<file path="src/rtl/muldiv_pkg.sv">
// Shared types and constants for the multiply/divide unit.
package muldiv_pkg;

    localparam int unsigned OP_W            = 3;
    localparam int unsigned MUL_LATENCY_MIN = 1;
    localparam int unsigned MUL_LATENCY_MAX = 8;

    typedef enum logic [OP_W-1:0] {
        OP_MULT  = 3'd0,
        OP_MULTU = 3'd1,
        OP_DIV   = 3'd2,
        OP_DIVU  = 3'd3,
        OP_MADD  = 3'd4,
        OP_MADDU = 3'd5,
        OP_MTHI  = 3'd6,
        OP_MTLO  = 3'd7
    } muldiv_op_t;

    typedef enum logic [1:0] {
        ST_IDLE = 2'd0,
        ST_MUL  = 2'd1,
        ST_DIV  = 2'd2,
        ST_FIX  = 2'd3
    } muldiv_state_t;

    // Accumulating multiplies add the product onto the existing HI/LO pair.
    function automatic logic is_acc_op(input muldiv_op_t op);
        return (op == OP_MADD) || (op == OP_MADDU);
    endfunction

    // Signed variants treat operands as two's complement.
    function automatic logic is_signed_op(input muldiv_op_t op);
        return (op == OP_MULT) || (op == OP_DIV) || (op == OP_MADD);
    endfunction

endpackage

</file>
<file path="src/rtl/muldiv_if.sv">
// Request/response bundle between execute stage and the multiply/divide unit.
interface muldiv_if #(
    parameter int unsigned WIDTH = 32
);
    logic             start_valid;
    logic             start_ready;
    logic [2:0]       op;
    logic [WIDTH-1:0] rs_val;
    logic [WIDTH-1:0] rt_val;
    logic             flush;
    logic             busy;
    logic             done;
    logic             hilo_valid;
    logic [WIDTH-1:0] hi;
    logic [WIDTH-1:0] lo;

    modport master (
        output start_valid, op, rs_val, rt_val, flush,
        input  start_ready, busy, done, hilo_valid, hi, lo
    );

    modport slave (
        input  start_valid, op, rs_val, rt_val, flush,
        output start_ready, busy, done, hilo_valid, hi, lo
    );
endinterface

</file>
<file path="src/rtl/muldiv_unit_div_iter.sv">
// Restoring divider core on unsigned magnitudes: one quotient bit per step.
module div_iter #(
    parameter int unsigned WIDTH = 32
) (
    input  logic             clk,
    input  logic             rst_n,
    input  logic             start,
    input  logic             step,
    input  logic [WIDTH-1:0] dividend,
    input  logic [WIDTH-1:0] divisor,
    output logic [WIDTH-1:0] quotient,
    output logic [WIDTH-1:0] remainder
);

    logic [WIDTH-1:0] rem_q, rem_d;
    logic [WIDTH-1:0] quo_q, quo_d;
    logic [WIDTH-1:0] dvs_q, dvs_d;
    logic [WIDTH:0]   trial;
    logic [WIDTH:0]   diff;

    // Shift next dividend bit into the partial remainder and try a subtract.
    always_comb begin
        rem_d = rem_q;
        quo_d = quo_q;
        dvs_d = dvs_q;
        trial = {rem_q, quo_q[WIDTH-1]};
        diff  = trial - {1'b0, dvs_q};
        if (start) begin
            rem_d = '0;
            quo_d = dividend;
            dvs_d = divisor;
        end else if (step) begin
            if (!diff[WIDTH]) begin
                rem_d = diff[WIDTH-1:0];
                quo_d = {quo_q[WIDTH-2:0], 1'b1};
            end else begin
                rem_d = trial[WIDTH-1:0];
                quo_d = {quo_q[WIDTH-2:0], 1'b0};
            end
        end
    end

    // Divider working registers.
    always_ff @(posedge clk or negedge rst_n) begin
        if (!rst_n) begin
            rem_q <= '0;
            quo_q <= '0;
            dvs_q <= '0;
        end else begin
            rem_q <= rem_d;
            quo_q <= quo_d;
            dvs_q <= dvs_d;
        end
    end

    assign quotient  = quo_q;
    assign remainder = rem_q;

endmodule

</file>
<file path="src/rtl/muldiv_unit.sv">
// Multi-cycle multiply/divide unit owning the HI/LO architectural registers.
module muldiv_unit
    import muldiv_pkg::*;
#(
    parameter int unsigned WIDTH       = 32,
    parameter int unsigned MUL_LATENCY = 4
) (
    input logic     clk,
    input logic     rst_n,
    muldiv_if.slave bus
);

    localparam int unsigned W2      = 2 * WIDTH;
    localparam int unsigned CNT_W   = ($clog2(WIDTH) > 3) ? $clog2(WIDTH) : 3;
    // Out-of-range latencies saturate to the supported window.
    localparam int unsigned MUL_LAT = (MUL_LATENCY < MUL_LATENCY_MIN) ? MUL_LATENCY_MIN :
                                      (MUL_LATENCY > MUL_LATENCY_MAX) ? MUL_LATENCY_MAX :
                                      MUL_LATENCY;

    muldiv_state_t    state_q, state_d;
    muldiv_op_t       op_q, op_d;
    logic [CNT_W-1:0] cnt_q, cnt_d;
    logic [W2-1:0]    prod_q, prod_d;
    logic             q_neg_q, q_neg_d;
    logic             r_neg_q, r_neg_d;
    logic [WIDTH-1:0] hi_q, hi_d;
    logic [WIDTH-1:0] lo_q, lo_d;
    logic             busy_q, busy_d;
    logic             done_q, done_d;

    muldiv_op_t       op_in;
    logic             accept;
    logic             sgn;
    logic [W2-1:0]    a_ext;
    logic [W2-1:0]    b_ext;
    logic [WIDTH-1:0] rs_mag;
    logic [WIDTH-1:0] rt_mag;
    logic             div_start;
    logic             div_step;
    logic [WIDTH-1:0] div_quo;
    logic [WIDTH-1:0] div_rem;

    assign op_in  = muldiv_op_t'(bus.op);
    assign accept = (state_q == ST_IDLE) && bus.start_valid && !bus.flush;
    assign sgn    = is_signed_op(op_in);

    // Operand conditioning: sign/zero extension for multiply, magnitudes for divide.
    always_comb begin
        a_ext  = sgn ? {{WIDTH{bus.rs_val[WIDTH-1]}}, bus.rs_val} : {{WIDTH{1'b0}}, bus.rs_val};
        b_ext  = sgn ? {{WIDTH{bus.rt_val[WIDTH-1]}}, bus.rt_val} : {{WIDTH{1'b0}}, bus.rt_val};
        rs_mag = (sgn && bus.rs_val[WIDTH-1]) ? (~bus.rs_val) + WIDTH'(1) : bus.rs_val;
        rt_mag = (sgn && bus.rt_val[WIDTH-1]) ? (~bus.rt_val) + WIDTH'(1) : bus.rt_val;
    end

    div_iter #(
        .WIDTH (WIDTH)
    ) u_div_iter (
        .clk       (clk),
        .rst_n     (rst_n),
        .start     (div_start),
        .step      (div_step),
        .dividend  (rs_mag),
        .divisor   (rt_mag),
        .quotient  (div_quo),
        .remainder (div_rem)
    );

    // Next-state, datapath and output decode.
    always_comb begin
        state_d   = state_q;
        op_d      = op_q;
        cnt_d     = cnt_q;
        prod_d    = prod_q;
        q_neg_d   = q_neg_q;
        r_neg_d   = r_neg_q;
        hi_d      = hi_q;
        lo_d      = lo_q;
        done_d    = 1'b0;
        div_start = 1'b0;
        div_step  = 1'b0;

        case (state_q)
            ST_IDLE: begin
                if (accept) begin
                    op_d = op_in;
                    case (op_in)
                        OP_MULT, OP_MULTU, OP_MADD, OP_MADDU: begin
                            prod_d  = a_ext * b_ext;
                            cnt_d   = CNT_W'(MUL_LAT - 1);
                            state_d = ST_MUL;
                        end
                        OP_DIV, OP_DIVU: begin
                            if (bus.rt_val == '0) begin
                                // Divide by zero resolves immediately without a busy phase.
                                hi_d   = bus.rs_val;
                                lo_d   = {WIDTH{1'b1}};
                                done_d = 1'b1;
                            end else begin
                                div_start = 1'b1;
                                cnt_d     = CNT_W'(WIDTH - 1);
                                q_neg_d   = sgn && (bus.rs_val[WIDTH-1] ^ bus.rt_val[WIDTH-1]);
                                r_neg_d   = sgn && bus.rs_val[WIDTH-1];
                                state_d   = ST_DIV;
                            end
                        end
                        OP_MTHI: begin
                            hi_d   = bus.rs_val;
                            done_d = 1'b1;
                        end
                        OP_MTLO: begin
                            lo_d   = bus.rs_val;
                            done_d = 1'b1;
                        end
                        default: ;
                    endcase
                end
            end

            ST_MUL: begin
                if (bus.flush) begin
                    state_d = ST_IDLE;
                end else if (cnt_q == '0) begin
                    if (is_acc_op(op_q)) begin
                        {hi_d, lo_d} = {hi_q, lo_q} + prod_q;
                    end else begin
                        {hi_d, lo_d} = prod_q;
                    end
                    done_d  = 1'b1;
                    state_d = ST_IDLE;
                end else begin
                    cnt_d = cnt_q - CNT_W'(1);
                end
            end

            ST_DIV: begin
                if (bus.flush) begin
                    state_d = ST_IDLE;
                end else begin
                    div_step = 1'b1;
                    if (cnt_q == '0) begin
                        state_d = ST_FIX;
                    end else begin
                        cnt_d = cnt_q - CNT_W'(1);
                    end
                end
            end

            ST_FIX: begin
                // Most-negative / -1 falls out naturally: the magnitude wraps back to itself.
                if (bus.flush) begin
                    state_d = ST_IDLE;
                end else begin
                    lo_d    = q_neg_q ? (~div_quo) + WIDTH'(1) : div_quo;
                    hi_d    = r_neg_q ? (~div_rem) + WIDTH'(1) : div_rem;
                    done_d  = 1'b1;
                    state_d = ST_IDLE;
                end
            end

            default: state_d = ST_IDLE;
        endcase

        busy_d = (state_d != ST_IDLE);
    end

    // State, datapath and output registers.
    always_ff @(posedge clk or negedge rst_n) begin
        if (!rst_n) begin
            state_q <= ST_IDLE;
            op_q    <= OP_MULT;
            cnt_q   <= '0;
            prod_q  <= '0;
            q_neg_q <= 1'b0;
            r_neg_q <= 1'b0;
            hi_q    <= '0;
            lo_q    <= '0;
            busy_q  <= 1'b0;
            done_q  <= 1'b0;
        end else begin
            state_q <= state_d;
            op_q    <= op_d;
            cnt_q   <= cnt_d;
            prod_q  <= prod_d;
            q_neg_q <= q_neg_d;
            r_neg_q <= r_neg_d;
            hi_q    <= hi_d;
            lo_q    <= lo_d;
            busy_q  <= busy_d;
            done_q  <= done_d;
        end
    end

    assign bus.start_ready = ~busy_q;
    assign bus.busy        = busy_q;
    assign bus.hilo_valid  = ~busy_q;
    assign bus.done        = done_q;
    assign bus.hi          = hi_q;
    assign bus.lo          = lo_q;

endmodule
</file>
<file path="src/flat_wrapper.sv">
// flat-port wrapper written by rule: the top's interface ports become plain ports
module muldiv_unit_flat import muldiv_pkg::*;
#(
    parameter int unsigned WIDTH       = 32,
    parameter int unsigned MUL_LATENCY = 4
)
  (clk, rst_n, bus_start_valid, bus_op, bus_rs_val, bus_rt_val, bus_flush, bus_start_ready, bus_busy, bus_done, bus_hilo_valid, bus_hi, bus_lo);
  muldiv_if #(.WIDTH(WIDTH)) bus_i ();
  input logic clk;
  input logic rst_n;
  input wire logic [$bits(bus_i.start_valid)-1:0] bus_start_valid;
  input wire logic [$bits(bus_i.op)-1:0] bus_op;
  input wire logic [$bits(bus_i.rs_val)-1:0] bus_rs_val;
  input wire logic [$bits(bus_i.rt_val)-1:0] bus_rt_val;
  input wire logic [$bits(bus_i.flush)-1:0] bus_flush;
  output wire logic [$bits(bus_i.start_ready)-1:0] bus_start_ready;
  output wire logic [$bits(bus_i.busy)-1:0] bus_busy;
  output wire logic [$bits(bus_i.done)-1:0] bus_done;
  output wire logic [$bits(bus_i.hilo_valid)-1:0] bus_hilo_valid;
  output wire logic [$bits(bus_i.hi)-1:0] bus_hi;
  output wire logic [$bits(bus_i.lo)-1:0] bus_lo;
  assign bus_i.start_valid = bus_start_valid;
  assign bus_i.op = bus_op;
  assign bus_i.rs_val = bus_rs_val;
  assign bus_i.rt_val = bus_rt_val;
  assign bus_i.flush = bus_flush;
  assign bus_start_ready = bus_i.start_ready;
  assign bus_busy = bus_i.busy;
  assign bus_done = bus_i.done;
  assign bus_hilo_valid = bus_i.hilo_valid;
  assign bus_hi = bus_i.hi;
  assign bus_lo = bus_i.lo;
  muldiv_unit #(.WIDTH(WIDTH), .MUL_LATENCY(MUL_LATENCY)) u_core (.clk(clk), .rst_n(rst_n), .bus(bus_i));
endmodule
</file>
<file path="config.mk">
export PLATFORM = asap7
export DESIGN_NAME = muldiv_unit_flat
export DESIGN_NICKNAME = d
export VERILOG_FILES = /design/src/rtl/muldiv_pkg.sv /design/src/rtl/muldiv_if.sv /design/src/rtl/muldiv_unit_div_iter.sv /design/src/rtl/muldiv_unit.sv /design/src/flat_wrapper.sv
export SDC_FILE = /design/constraint.sdc
export NUM_CORES = 2
export LEC_CHECK = 0
export BUFFER_PORTS_ARGS = -buffer_cell BUFx2_ASAP7_75t_R
export CORE_AREA = 2.5 2.5 39.8 67.8
export CORNER = BC
export DETAILED_ROUTE_END_ITERATION = 8
export DIE_AREA = 0 0 42.3 70.3
export HOLD_SLACK_MARGIN = 6.0
export SYNTH_ARGS = -nofsm -noshare
export SYNTH_HDL_FRONTEND = slang
export SYNTH_SLANG_ARGS = --single-unit
export TNS_END_PERCENT = 30
</file>
<file path="constraint.sdc">
# times in ps, capacitances in fF
create_clock -name clk -period 1129 [get_ports clk]
set_clock_uncertainty 5 [all_clocks]
set_input_delay 169.35 -clock clk [delete_from_list [all_inputs] [get_ports clk]]
set_output_delay 169.35 -clock clk [all_outputs]
set_load 1 [all_outputs]
</file>
==> run_results.csv <==
group,metric,value,unit
sta,rsz0062_at_grt,"no",
die,width_of_the_chip,42.3,um
setup_path,timing.critical_path.fanout_max,18,
drt,dr_pass1_iterations,6,
logic_synthesis,synth_top_cell_area_share,0.266,
layout,num_antenna_cells,0,
logic_synthesis,synth_sequential_area_ratio,0.0931,
drt,finalWirelength,27400,um
sta,max_freq,928,MHz
clock_tree,clkSinkCount,237,
setup_path,timing.reg2reg.worst_path_depth,19,
sta,setup_viol,0,
clock_tree,cts_resized,0,
die,initial_utilization,0.398,
setup_path,critical-path-max-stage-delay,82,ps
logic_synthesis,yosys.cell_types.count,44,
logic_synthesis,netlist_top_cells_area,"FAx1_ASAP7_75t_R (27%), XNOR2x2_ASAP7_75t_R (11%), INVx1_ASAP7_75t_R (11%)",
global_routing,global_route.overflow_total,0,
setup_path,r2r_slack,443,ps
clock_tree,cts.clk_slew.worst_paths,18,ps
sta,post-route-period-util,0.955,
logic_synthesis,synth_most_common_cell,"INVx1_ASAP7_75t_R",
logic_synthesis,synth_area_leader,"FAx1_ASAP7_75t_R",
die,die_h,70.3,um
die,fp.dieArea,2970,um^2
setup_path,critPathSlowestCell,"FAx1_ASAP7_75t_R",
global_routing,grt_usage,0.109,
clock_tree,clock-root-buffer,"BUFx16f_ASAP7_75t_R",
drt,m2_wl,7730,um
clock_tree,cts_htree_levels,1,
drt,topRoutingLayerUsed,"M7",
logic_synthesis,asyncSetResetFlopFracSynth,1.00,
sta,maxSlewViolCount,0,
drt,wl_per_cell,2.92,um
sta,normalized_max_slew_margin,0.124,
clock_tree,cts_made_buffers,12,
run_status,run_status,"complete, no violations",
clock_tree,tritoncts,"done",
sta,final-hold-violation-count,0,
drt,avgViaCountPerCell,7.26,
global_routing,pin_count_of_the_biggest_net_entering_global_routing,88,
logic_synthesis,synth.yosys.warnings,1,
layout,final_net_count,10100,
logic_synthesis,synth.ff_latch_count,237,
logic_synthesis,avgSynthCellArea,0.112,um^2
layout,finalNonFillerCells,9373,
die,io_pins,139,
setup_path,critical_path.reg2reg.endpoint,"u_core.u_div_iter.remainder[17]$_DFFE_PN0P_",
setup_path,cp.required,1168,ps
placement,detailed_place_hpwl,23600,um
global_routing,first_pass_grt_wire_length,40100,um
logic_synthesis,synth_ff_type,"DFFASRHQNx1_ASAP7_75t_R",
drt,num_vias,68100,
drt,postRouteAntennaNets,0,
setup_path,cp-endpoint,"u_core.prod_q[62]$_DFFE_PN0P_",
setup_path,r2r_start,"u_core.u_div_iter.remainder[0]$_DFFE_PN0P_",
drt,dr.first_iter.drc_count,1652,
clock_tree,clock_tree.buffer_depth,3,
placement,io_buffer_count,138,
drt,route.m4.wl,2860,um
run,maxCapViolations,0,
logic_synthesis,postSynthCellCount,8646,
clock_tree,postCtsHoldBufs,0,
min_path,hold_path.class,"reg -> reg",
logic_synthesis,synth_common_cells,"INVx1_ASAP7_75t_R (2394), FAx1_ASAP7_75t_R (1256), AND2x2_ASAP7_75t_R (1180)",
setup_path,critPathArrivalTime,1117,ps
clock_tree,clk_latency,62,ps
logic_synthesis,netlist_area,965,um^2
layout,area_growth_syn_to_layout,3.10,%
global_routing,grt_pass1_vias,65900,
drt,dr_wl_m3,15100,um
die,rows,241,
drt,drcViolationCount,0,
placement,placedCellCount,9353,
sta,fin_crit,1078,ps
layout,final_layout_size_suffix_gt1_frac,0.378,
placement,globalplace.congestion,0.689,
sta,worst_pin_slew,280,ps
setup_path,setup.worst_path.start,"bus_op[2]",
setup_path,crit_path_end_kind,"flop",
setup_path,cp_launch_type,"primary input",
die,placeableCoreArea,2420,um^2
setup_path,timing_worst_setup_path_type,"in -> reg",
clock_tree,cts.repair_timing.setup_buffer_count,0,
==> kinds of logic (layout without fill, tap and decap cells) <==
logic type,after synthesis,in the layout,share of synthesized area
and+or+nand+nor,2173,2173,0.199
adders and majority gates,1516,1516,0.301
buffers and inverters,2864,2752,0.144
xor gates and xnor gates,954,954,0.159
DFF,237,237,0.0931
AOI/OAI and AO/OA,901,901,0.104
other,1,237,0.0000453
==> worst min-delay path by stage <==
stage | startpoint | end | slack [ps] | cells past startpoint
6_report | u_core.bus.lo[0]$_DFFE_PN0P_ | u_core.bus.lo[0]$_DFFE_PN0P_ | 38 | 1
5_1_grt | u_core.bus.lo[0]$_DFFE_PN0P_ | u_core.bus.lo[0]$_DFFE_PN0P_ | 40 | 1
4_1_cts | u_core.bus.lo[0]$_DFFE_PN0P_ | u_core.bus.lo[0]$_DFFE_PN0P_ | 37 | 1
3_5_place_dp | u_core.bus.lo[0]$_DFFE_PN0P_ | u_core.bus.lo[0]$_DFFE_PN0P_ | 37 | 1
3_3_place_gp | u_core.bus.lo[0]$_DFFE_PN0P_ | u_core.bus.lo[0]$_DFFE_PN0P_ | 36 | 1
2_1_floorplan | u_core.bus.lo[0]$_DFFE_PN0P_ | u_core.bus.lo[0]$_DFFE_PN0P_ | 35 | 1
==> cells in the final DEF, fill, tap and decap left out, types with 186 or more instances in the layout <==
master,instances
INVx1_ASAP7_75t_R,2391
FAx1_ASAP7_75t_R,1256
AND2x2_ASAP7_75t_R,1180
XNOR2x2_ASAP7_75t_R,659
NAND2x1_ASAP7_75t_R,355
OA21x2_ASAP7_75t_R,308
XOR2x2_ASAP7_75t_R,295
MAJx2_ASAP7_75t_R,260
DFFASRHQNx1_ASAP7_75t_R,237
TIEHIx1_ASAP7_75t_R,237
AND3x1_ASAP7_75t_R,186
==> state kept, by name, indices dropped and copies added (netlist names) <==
| signal | count |
|---|---|
| u_core.u_div_iter.remainder | 32 |
| u_core.u_div_iter.quotient | 32 |
| u_core.bus.hi | 32 |
| u_core.bus.busy | 1 |
| u_core.bus.done | 1 |
| u_core.bus.lo | 32 |
| u_core.prod_q | 64 |
| u_core.op_q | 2 |
| u_core.cnt_q | 5 |
| u_core.state_q | 2 |
| u_core.q_neg_q | 1 |
| u_core.r_neg_q | 1 |
| u_core.u_div_iter.dvs_q | 32 |
==> stage by stage <==
step	cell area [um^2]	hold WS [ps]	utilization	TNS, ps	setup WS, ps
finish	995	38.0	0.410	0	51.0
global route	995	40.0	0.410	0	16.2
CTS	994	37.4	0.410	0	64.9
detailed placement	988	37.1	0.408	-3.98	-2.35
global placement	988	36.1	0.407	0	1.29
floorplan	977	34.7	-	-36.1	-36.1
==> critical path, delay by kind of cell <==
family          cells  cell delay [ps]
simple gates        4               85
buf+inv            14              247
xor+xnor            2               68
compound gates      6              127
fa+ha+maj           9              396
==> cell type report <==
cell class	count	area, um^2
Fill cell	12600	1430
Clock buffer	17	5.99
Tie cell	237	10.4
Sequential cell	237	89.8
Tap cell	603	17.6
Inverter	2394	105
Clock inverter	2	0.146
Timing Repair Buffer	339	29.8
Multi-Input combinational cell	5544	736
==> per-layer routing <==
metal / up-vias / track usage
M7: - / 0.000735
M2: 40700 / 0.208
M1: 22600 / -
M5: 8 / 0.0407
M4: 538 / 0.0221
M6: 6 / 0.000266
M3: 4263 / 0.255
Power is left out: the tool's default activity adds up to more than one toggle a clock period on the data nets, which glitch-free logic cannot reach.
